### src/rtl/tick_event_timer.sv
// rtl/tick_event_timer.sv - tick generator and programmable one-shot/periodic event timer
//
// Purpose:
//   Retimes the divided clock (used purely as data), emits a one-cycle tick on
//   each qualified rising edge, and counts a programmable number of ticks
//   before pulsing expired. Supports one-shot and periodic operation with a
//   sticky overrun flag for restarts issued while a run is in progress.
//
// Ports:
//   clk_i          system clock, all state updates on its rising edge
//   reset_ni       asynchronous active-low reset
//   divided_clk_i  divided clock, sampled as a level
//   enable_i       1 = ticks counted, 0 = ticks suppressed, countdown paused
//   start_i        single-cycle load/arm request
//   stop_i         single-cycle abort
//   mode_i         0 = one-shot, 1 = periodic (sampled at load/reload)
//   period_i       ticks per interval (sampled at load/reload)
//   clear_i        clears overrun_o
//   tick_o         one-cycle pulse per qualified rising edge
//   count_o        ticks remaining in the current interval
//   busy_o         high while running
//   expired_o      one-cycle pulse when an interval completes
//   overrun_o      sticky, set by start_i while running

module tick_event_timer #(
   parameter int WIDTH = 16
) (
   input  logic             clk_i,
   input  logic             reset_ni,
   input  logic             divided_clk_i,
   input  logic             enable_i,
   input  logic             start_i,
   input  logic             stop_i,
   input  logic             mode_i,
   input  logic [WIDTH-1:0] period_i,
   input  logic             clear_i,
   output logic             tick_o,
   output logic [WIDTH-1:0] count_o,
   output logic             busy_o,
   output logic             expired_o,
   output logic             overrun_o
);

   typedef enum logic {
      ST_IDLE = 1'b0,
      ST_RUN  = 1'b1
   } state_e;

   state_e           state_q, state_d;
   logic             d1_q, d2_q;
   logic             tick_q, tick_d;
   logic [WIDTH-1:0] count_q, count_d;
   logic             mode_q, mode_d;
   logic [WIDTH-1:0] period_q, period_d;
   logic             expired_q, expired_d;
   logic             overrun_q, overrun_d;

   logic             rise;
   logic             count_tick;

   // Two-stage retiming; rise is the sampled 0->1 transition of the divided clock.
   assign rise   = d1_q & ~d2_q;
   // Edges seen while disabled are dropped here rather than remembered.
   assign tick_d = rise & enable_i;

   // A tick already registered when enable drops is not counted either, so
   // the countdown freezes on the very cycle enable goes low.
   assign count_tick = tick_q & enable_i;

   always_ff @(posedge clk_i or negedge reset_ni) begin
      if (!reset_ni) begin
         d1_q   <= 1'b0;
         d2_q   <= 1'b0;
         tick_q <= 1'b0;
      end else begin
         d1_q   <= divided_clk_i;
         d2_q   <= d1_q;
         tick_q <= tick_d;
      end
   end

   always_ff @(posedge clk_i or negedge reset_ni) begin
      if (!reset_ni) begin
         state_q   <= ST_IDLE;
         count_q   <= '0;
         mode_q    <= 1'b0;
         period_q  <= '0;
         expired_q <= 1'b0;
         overrun_q <= 1'b0;
      end else begin
         state_q   <= state_d;
         count_q   <= count_d;
         mode_q    <= mode_d;
         period_q  <= period_d;
         expired_q <= expired_d;
         overrun_q <= overrun_d;
      end
   end

   always_comb begin
      state_d   = state_q;
      count_d   = count_q;
      mode_d    = mode_q;
      period_d  = period_q;
      expired_d = 1'b0;
      overrun_d = overrun_q;

      // Clear is applied first so a simultaneous restart below can override it.
      if (clear_i) begin
         overrun_d = 1'b0;
      end

      case (state_q)
         ST_IDLE: begin
            count_d = '0;
            if (start_i && (period_i != '0)) begin
               count_d  = period_i;
               mode_d   = mode_i;
               period_d = period_i;
               state_d  = ST_RUN;
            end
         end

         ST_RUN: begin
            if (stop_i) begin
               count_d = '0;
               state_d = ST_IDLE;
            end else if (start_i) begin
               overrun_d = 1'b1;
               mode_d    = mode_i;
               period_d  = period_i;
               if (period_i == '0) begin
                  count_d = '0;
                  state_d = ST_IDLE;
               end else begin
                  count_d = period_i;
               end
            end else if (count_tick) begin
               if (count_q > WIDTH'(1)) begin
                  count_d = count_q - WIDTH'(1);
               end else if (count_q == WIDTH'(1)) begin
                  expired_d = 1'b1;
                  if (mode_q) begin
                     count_d = period_q;
                  end else begin
                     count_d = '0;
                     state_d = ST_IDLE;
                  end
               end
               // count_q == 0 cannot occur while running; never decrement it.
            end
         end

         default: begin
            state_d = ST_IDLE;
            count_d = '0;
         end
      endcase
   end

   assign tick_o    = tick_q;
   assign count_o   = count_q;
   assign busy_o    = (state_q == ST_RUN);
   assign expired_o = expired_q;
   assign overrun_o = overrun_q;

endmodule

### config.mk
export PLATFORM = asap7
export DESIGN_NAME = tick_event_timer
export DESIGN_NICKNAME = d
export VERILOG_FILES = /design/src/rtl/tick_event_timer.sv
export SDC_FILE = /design/constraint.sdc
export NUM_CORES = 1
export LEC_CHECK = 0
export BUFFER_PORTS_ARGS = -buffer_cell BUFx4_ASAP7_75t_R
export CORE_ASPECT_RATIO = 1.2
export CORE_UTILIZATION = 54
export CORNER = WC
export DETAILED_ROUTE_END_ITERATION = 8
export PLACE_DENSITY = 0.89
export SKIP_LAST_GASP = 1
export SLEW_MARGIN = 5
export SYNTH_ARGS = -nofsm -noshare
export SYNTH_HDL_FRONTEND = slang
export SYNTH_SLANG_ARGS = --single-unit
### constraint.sdc
# times in ps, capacitances in fF
create_clock -name clk_i -period 1340 [get_ports clk_i]
set_input_delay 134 -clock clk_i [delete_from_list [all_inputs] [get_ports clk_i]]
set_output_delay 134 -clock clk_i [all_outputs]
set_load 10 [all_outputs]
==> results.toml, run 1 <==
[hold_path]
hold_path.class = "primary input to flip-flop"

[final_layout]
final_cells = 406
multi_input_area_sq_um = 18.1
n_fill_cell = 371
drive_above_1_share = 0.276
n_antenna_cell = 0
synthToLayoutAreaGrowth_pct = 17.3
fin_nets = 365
regArea_sq_um = 14.8
final_cell_mix = "INVx1 (43), BUFx4 (43), DFFASRHQNx1 (39), TIEHIx1 (39), AO21x1 (32)"

[clock_network]
cts_inserted_buffers = 5
clkTransAtPathRegs_ps = 50
cts_hold_buf = 0
cts_tree = "done"
clkSinkCount = 39
h-tree-depth = 2
cts.repair.resized = 0
insertion_delay_ps = 77
cts_post_setup_buffers_inserted = 0
max-clock-path-buffers = 2
cts_root_buf = "BUFx2"

[timing]
fin_skew_ps = 7.76
finalSetupTns_ps = 0
layout_min_cycle_time_ps = 531
setup_slack_ps = 809
setup-violations-final = 0
worst_pin_slew_ps = 212
rsz0062_at_grt = "no"
finalCritPeriodShare = 0.396
relSlewSlack = 0.337
final-hold-violation-count = 0
fmax_mhz = 1880
slew_viol_final = 0

[setup_path]
end_kind = "flip-flop"
critPathMaxFanout = 29
r2r_start = "count_o[4]$_DFFE_PN0P_"
crit_chain = "BUFx4 > NOR2x1 > OA211x2 > AOI211x1 > AO32x1 > AO31x2"
reg2reg_slack_ps = 819
arrival_ps = 580
r2r-end = "count_o[1]$_DFFE_PN0P_"
cp-start-kind = "primary input"
slowest_delay_ps = 105
worstSetupStartpoint = "start_i"
r2r_cells = 5
slowest_stage = "AOI211x1"
endpoint = "count_o[0]$_DFFE_PN0P_"
required_ps = 1389
path_class = "primary input to flip-flop"

[yosys]
synth_ff_type = "DFFASRHQNx1"
yosysWarnings = 1
synth.avg_cell_area_sq_um = 0.133
syn_inst = 278
yosysUniqueCellTypes = 29
synth_seq_cells = 39
async_flop_share = 1.00
ys_seq_area_frac = 0.401
syn-cell-area_sq_um = 36.9

[routing]
vias = 2923
via_per_inst = 7.20
ant_nets = 0
wire_per_inst_microns = 1.92
m4_wirelength_microns = 112
wl_m3_microns = 386
drc = 0
drt_iter0_markers = 85
wl_m2_microns = 247
wl_microns = 780
dr.pass1.iters = 4

[job]
maxCapViolCount = 0

[die]
dieArea_sq_um = 105
die_w_microns = 9.54
start_util = 0.551
core-area_sq_um = 66.9
io_pins = 44
fp.dieH_microns = 11.0
row_count = 33

[power_and_ir_drop]
leakage_nw = 413
peakVddDrop_v = 0.000515
fin_total_pwr_w = 0.0000809
power.density_nw_per_um2 = 1870

[run_status]
status = "finished, final reports clean"

[global_route]
grt_max_degree = 40
grt_usage = 0.0945
grt_pass1_vias = 2655
grt_pass1_wl_microns = 1270
gr-total-overflow = 0

[place]
io_buffers = 43
dp_slack_ps = 736
dp_hpwl_microns = 601
gp_congestion = 0.586
dpl.cell_count = 400
-- cells in the mapped netlist, drive strengths merged, types with 2 or more instances --
library cell | count | area (sq um)
AND2 | 7 | 0.612
OAI21 | 3 | 0.350
AO32 | 17 | 1.98
OR3 | 5 | 0.437
XNOR2 | 10 | 1.60
AOI211 | 2 | 0.350
OR4 | 3 | 0.306
AND5 | 6 | 0.700
OR2 | 3 | 0.262
AO22 | 5 | 0.656
NOR2 | 4 | 0.408
OAI22 | 3 | 0.437
INV | 43 | 1.88
OA211 | 5 | 0.583
AND3 | 15 | 1.31
AO21 | 32 | 2.80
NAND2 | 10 | 0.875
AOI21 | 4 | 0.467
AO221 | 4 | 0.583
OR5 | 2 | 0.233
DFFASRHQN | 39 | 14.8
BUF | 26 | 2.10
OA21 | 17 | 1.74
AND4 | 11 | 1.12
-- flip-flops by register name (all words and copies together) (netlist names) --
| signal | count |
|---|---|
| expired_o | 1 |
| period_q | 16 |
| d1_q | 1 |
| busy_o | 1 |
| overrun_o | 1 |
| d2_q | 1 |
| mode_q | 1 |
| tick_o | 1 |
| count_o | 16 |
-- layer usage --
| layer | vias to the layer above | share of wire | GRT usage |
|---|---|---|---|
| M1 | 1071 | - | - |
| M2 | 1543 | 0.32 | 0.217 |
| M3 | 272 | 0.49 | 0.188 |
| M4 | 37 | 0.14 | 0.0241 |
| M5 | 0 | 0.042 | 0.0344 |
| M6 | 0 | 0 | 0 |
| M7 | - | 0 | 0 |
-- where the power goes --
part | switching [W] | total, W | internal, W
combinational | 0.0000220 | 0.0000395 | 0.0000172
clock | 0.00000780 | 0.0000114 | 0.00000357
sequential | 0.00000407 | 0.0000301 | 0.0000259
total | 0.0000338 | 0.0000809 | 0.0000467
-- worst min-delay path by stage --
stage                   startpoint        endpoint  slack, ps  depth (start not counted)
global route         divided_clk_i  d1_q$_DFF_PN0_         55                          1
CTS                  divided_clk_i  d1_q$_DFF_PN0_         59                          1
finish               divided_clk_i  d1_q$_DFF_PN0_         60                          1
global placement    d1_q$_DFF_PN0_  d2_q$_DFF_PN0_         72                          1
detailed placement  d1_q$_DFF_PN0_  d2_q$_DFF_PN0_         77                          1
floorplan           d1_q$_DFF_PN0_  d2_q$_DFF_PN0_         70                          1
-- worst max-delay path: cells and delay by family --
| kind | cells | cell delay, ps |
|---|---|---|
| simple gates | 1 | 83 |
| compound gates | 4 | 300 |
| buf+inv | 1 | 57 |
-- cell type report --
cell class                 count  share of cell area
tap                           66              0.0445
clock buffer                   6              0.0101
multi-input combinational    169               0.417
sequential                    39               0.342
tie                           39              0.0394
inverter                      43              0.0435
timing repair buffer          44               0.103
-- metrics by stage --
stage / utilization / hold slack (ps) / area, sq um
after floorplan: - / 70.3 / 38.5
after global placement: 0.640 / 71.6 / 42.8
after detailed placement: 0.640 / 76.6 / 42.8
after CTS: 0.647 / 59.3 / 43.2
after global routing: 0.647 / 54.8 / 43.2
final: 0.647 / 60.2 / 43.2
-- cell families after synthesis --
| kind of cell | Yosys count | synth area share |
|---|---|---|
| xor gates and xnor gates | 10 | 0.0435 |
| and+or+nand+nor | 66 | 0.170 |
| AOI/OAI and AO/OA | 93 | 0.276 |
| other | 1 | 0.00119 |
| DFF | 39 | 0.401 |
| buffers and inverters | 69 | 0.108 |
Note: power is estimated with default switching activity, not from simulation.
==> run 2, diff against run 1 <==
--- a/config.mk
+++ b/config.mk
@@ -7,7 +7,7 @@
 export LEC_CHECK = 0
 export BUFFER_PORTS_ARGS = -buffer_cell BUFx4_ASAP7_75t_R
 export CORE_ASPECT_RATIO = 1.2
-export CORE_UTILIZATION = 54
+export CORE_UTILIZATION = 52
 export CORNER = WC
 export DETAILED_ROUTE_END_ITERATION = 8
 export PLACE_DENSITY = 0.89
==> constraint.sdc (replaced) <==
# times in ps, capacitances in fF
create_clock -name clk_i -period 460 [get_ports clk_i]
set_input_delay 46 -clock clk_i [delete_from_list [all_inputs] [get_ports clk_i]]
set_output_delay 46 -clock clk_i [all_outputs]
set_load 10 [all_outputs]
==> run 2 against run 1 <==
Net effect: total power rose to 3.2 times the previous value; utilization rose by 2.6 points; cell count rose by 7.1%; routed wire length rose by 8.7%; final area rose by 5.5%; flip-flop and latch count did not move; clock power rose to 4.1 times the previous value; combinational power rose to 3.2 times the previous value; critical path type is now flip-flop to flip-flop; critical endpoint is now count_o[13]$_DFFE_PN0P_; largest cell class unchanged; largest power group unchanged.
==> results.toml, run 2 (synthesis results as in run 1) <==
[run_status]
status = "finished, final reports clean"

[routing]
dr.pass1.iters = 4
drc = 0
wire_per_inst_microns = 1.95
wl_microns = 848
ant_nets = 0
drt_iter0_markers = 37
via_per_inst = 7.04
vias = 3064

[setup_path]
end_kind = "flip-flop"
path_class = "flip-flop to flip-flop"
arrival_ps = 516
cp-start-kind = "flip-flop"
required_ps = 539
critPathMaxFanout = 11

[die]
io_pins = 44
die_w_microns = 9.69
core-area_sq_um = 67.8
dieArea_sq_um = 109
fp.dieH_microns = 11.2
start_util = 0.543
row_count = 33

[clock_network]
cts_post_setup_buffers_inserted = 0
clkTransAtPathRegs_ps = 57
h-tree-depth = 2
cts_inserted_buffers = 5
max-clock-path-buffers = 2
cts_tree = "done"
cts_root_buf = "BUFx2"
insertion_delay_ps = 80
clkSinkCount = 39

[place]
dp_hpwl_microns = 650
dpl.cell_count = 421
io_buffers = 43
place_area_sq_um = 44.4
gp_congestion = 0.561

[global_route]
grt_pass1_vias = 2802
grt_usage = 0.0994
gr-total-overflow = 0
grt_max_degree = 40
grt_pass1_wl_microns = 1340

[timing]
fin_skew_ps = 8.53
fmax_mhz = 2280
final-hold-violation-count = 0
relSlewSlack = 0.548
setup-violations-final = 0
rsz0062_at_grt = "no"
finalCritPeriodShare = 0.952
worst_pin_slew_ps = 145
layout_min_cycle_time_ps = 438
worst_hold_slack_ps = 5.87
slew_viol_final = 0
finalSetupTns_ps = 0

[final_layout]
synthToLayoutAreaGrowth_pct = 23.7
drive_above_1_share = 0.339
fin_nets = 392
stdcell_area_sq_um = 45.6
n_fill_cell = 346
n_antenna_cell = 0
final_cells = 435
final_cell_mix = "INVx1 (43), BUFx4 (43), DFFASRHQNx1 (39), TIEHIx1 (39), BUFx2 (33)"

[power_and_ir_drop]
fin_total_pwr_w = 0.000257
leakage_nw = 452
power.density_nw_per_um2 = 5640
peakVddDrop_v = 0.00165

[hold_path]
hold_path.class = "primary input to async pin"

[job]
maxCapViolCount = 0
[run 2: timing repair]
action | 4_1_cts | 5_1_grt
hold buffers | 5 | 1
endpoints found under the hold margin | 42 | 1
resized for setup | 0 | 2
endpoints found under the setup margin | 0 | 7
[run 2: area by class of cell]
class	instances	area [sq um]	share of cell area
flip-flops and latches	39	14.8	0.324
inverters	43	1.88	0.0412
clock buffers	8	0.787	0.0173
multi-input cells	169	18.1	0.396
well taps	66	1.92	0.0422
tie cells	39	1.71	0.0374
repair buffers	71	6.44	0.141
[run 2: worst paths after layout]
check                                  startpoint                  endpoint  slack, ps  depth (start not counted)
max in group asynchronous                reset_ni  period_q[12]$_DFFE_PN0P_        406                          2
hold / removal                           reset_ni            d2_q$_DFF_PN0_          6                          2
hold reg to reg                    d1_q$_DFF_PN0_            d2_q$_DFF_PN0_         62                          1
min in group clk_i                         stop_i       expired_o$_DFF_PN0_          9                          3
setup / recovery           count_o[2]$_DFFE_PN0P_   count_o[13]$_DFFE_PN0P_         22                          5
setup reg to reg           count_o[2]$_DFFE_PN0P_   count_o[13]$_DFFE_PN0P_         22                          5
[run 2: metal layers]
metal / routed length [microns] / GRT usage
M6: 0 / 0
M5: 44 / 0.0423
M4: 109 / 0.0229
M7: 0 / 0
M3: 441 / 0.208
M2: 252 / 0.212
[run 2: where the power goes]
part / total (W) / leakage, nW / switching (W) / internal [W]
Combinational: 0.000127 / 354 / 0.0000716 / 0.0000552
Clock: 0.0000471 / 12.3 / 0.0000253 / 0.0000217
Sequential: 0.0000830 / 86.3 / 0.00000745 / 0.0000754
[run 2: stage by stage]
stage	setup slack [ps]	util
2_1_floorplan	15.5	-
3_3_place_gp	10.2	0.654
3_5_place_dp	5.82	0.654
4_1_cts	13.3	0.671
5_1_grt	12.7	0.672
6_report	22.2	0.672
[run 2: worst max-delay path, stage by stage (launching register included)]
cell,delay (ps)
DFFASRHQNx1,116
AND4x1,108
AND5x1,80
XNOR2x2,56
AO21x1,30
AO32x1,44
==> run 3, diff against run 2 <==
--- a/config.mk
+++ b/config.mk
@@ -7,10 +7,12 @@
 export LEC_CHECK = 0
 export BUFFER_PORTS_ARGS = -buffer_cell BUFx4_ASAP7_75t_R
 export CORE_ASPECT_RATIO = 1.2
-export CORE_UTILIZATION = 52
+export CORE_UTILIZATION = 25
 export CORNER = WC
 export DETAILED_ROUTE_END_ITERATION = 8
-export PLACE_DENSITY = 0.89
+export HOLD_SLACK_MARGIN = 10.0
+export PLACE_DENSITY = 0.56
+export RECOVER_POWER = 100
 export SKIP_LAST_GASP = 1
 export SLEW_MARGIN = 5
 export SYNTH_ARGS = -nofsm -noshare
==> run 3 against run 2 <==
Net effect: routed wire length up 14%; worst hold slack better by 7.4 ps; total power up 1.8%; cell count up 8.0%; combinational power about the same; utilization down 35 points; first-iteration DRC count up 120%; fmax down 0.65%; critical path depth unchanged; highest routed layer unchanged.
==> results.toml, run 3 (synthesis results as in run 1) <==
[final_layout]
final_cells = 470
synthToLayoutAreaGrowth_pct = 25.7
final_common_cell = "BUFx2"
regArea_sq_um = 14.8
multi_input_area_sq_um = 18.0
fin_nets = 398
n_fill_cell = 716
n_antenna_cell = 0
final_cell_mix = "BUFx2 (54), INVx1 (43), DFFASRHQNx1 (39), TIEHIx1 (39), AO21x1 (32)"
stdcell_area_sq_um = 46.3
utilization = 0.325
drive_above_1_share = 0.342

[routing]
drc = 0
m4_wirelength_microns = 59
via_per_inst = 6.52
wl_microns = 967
ant_nets = 0
wire_per_inst_microns = 2.06
wl_m3_microns = 513
dr.pass1.iters = 4
vias = 3064
drt_iter0_markers = 83
wl_m2_microns = 354

[timing]
finalCritPeriodShare = 0.958
layout_min_cycle_time_ps = 441
final-hold-violation-count = 0
fmax_mhz = 2270
rsz0062_at_grt = "no"
slew_viol_final = 0
relSlewSlack = 0.0918
worst_pin_slew_ps = 291
finalSetupTns_ps = 0
setup-violations-final = 0
fin_skew_ps = 5.55

[setup_path]
end_kind = "flip-flop"
crit_chain = "AND3x1 > AND4x1 > AOI211x1 > BUFx2 > AO32x1"
slowest_delay_ps = 109
reg2reg_slack_ps = 19
slowest_stage = "DFFASRHQNx1"
critPathMaxFanout = 11
path_class = "flip-flop to flip-flop"
required_ps = 537
cp-start-kind = "flip-flop"
arrival_ps = 517

[clock_network]
h-tree-depth = 2
max-clock-path-buffers = 2
clkSinkCount = 39
insertion_delay_ps = 81
cts_root_buf = "BUFx4"
cts_post_setup_buffers_inserted = 0
cts_tree = "done"
clkTransAtPathRegs_ps = 36
cts_inserted_buffers = 5

[power_and_ir_drop]
fin_total_pwr_w = 0.000262
leakage_nw = 434
peakVddDrop_v = 0.00136
power.density_nw_per_um2 = 5650

[global_route]
gr-total-overflow = 0
grt_pass1_wl_microns = 1510
grt_pass1_vias = 2869
grt_usage = 0.0609
grt_max_degree = 40

[place]
gp_congestion = 0.574
io_buffers = 43
dpl.cell_count = 455
place_area_sq_um = 45.6
dp_hpwl_microns = 770

[die]
io_pins = 44
start_util = 0.258
core-area_sq_um = 143
dieArea_sq_um = 200
die_w_microns = 13.1
fp.dieH_microns = 15.3
row_count = 48

[job]
maxCapViolCount = 0

[run_status]
status = "finished, final reports clean"

[hold_path]
hold_path.class = "primary input to flip-flop"
## run 3: final timing paths
| path | start | endpoint | cells after the start |
|---|---|---|---|
| setup / recovery | count_o[1]$_DFFE_PN0P_ | count_o[11]$_DFFE_PN0P_ | 5 |
| hold / removal | stop_i | expired_o$_DFF_PN0_ | 3 |
| setup reg to reg | count_o[1]$_DFFE_PN0P_ | count_o[11]$_DFFE_PN0P_ | 5 |
| hold reg to reg | d1_q$_DFF_PN0_ | d2_q$_DFF_PN0_ | 1 |
| max in group asynchronous | reset_ni | count_o[2]$_DFFE_PN0P_ | 3 |
| min in group asynchronous | reset_ni | d1_q$_DFF_PN0_ | 3 |
## run 3: worst max-delay path: cells and delay by family (launching register included)
kind	cells	cell delay (ps)
and+or+nand+nor	2	139
AOI/OAI and AO/OA	2	115
DFF	1	109
buffers and inverters	1	69
## run 3: per-layer routing
| metal | global-route usage | share of wire |
|---|---|---|
| M2 | 0.129 | 0.37 |
| M3 | 0.132 | 0.53 |
| M4 | 0.0112 | 0.061 |
| M5 | 0.0214 | 0.039 |
| M6 | 0 | 0 |
| M7 | 0 | 0 |
## run 3: report_power, final
part / switching, W / total, W / internal (W)
clock network: 0.0000253 / 0.0000535 / 0.0000282
logic: 0.0000724 / 0.000126 / 0.0000528
registers: 0.00000689 / 0.0000827 / 0.0000757
## run 3: per-stage QoR
stage / worst slack (ps) / hold slack (ps)
after CTS: 10.0 / 12.2
after detailed placement: 13.2 / 64.6
final: 19.3 / 13.3
after global placement: 15.3 / 64.6
after global routing: 8.01 / 14.0
after floorplan: 15.5 / 17.8
## run 3: area by class of cell
| class | count | area share |
|---|---|---|
| Inverter | 43 | 0.0406 |
| Tie cell | 39 | 0.0368 |
| Clock buffer | 7 | 0.0192 |
| Timing Repair Buffer | 77 | 0.135 |
| Multi-Input combinational cell | 169 | 0.389 |
| Tap cell | 96 | 0.0604 |
| Sequential cell | 39 | 0.319 |
## run 3: timing repair
action | in CTS | in global routing
setup endpoints to repair | 0 | 1
endpoints found under the hold margin | 44 | 1
hold buffers | 7 | 1
gates resized for setup | 0 | 1
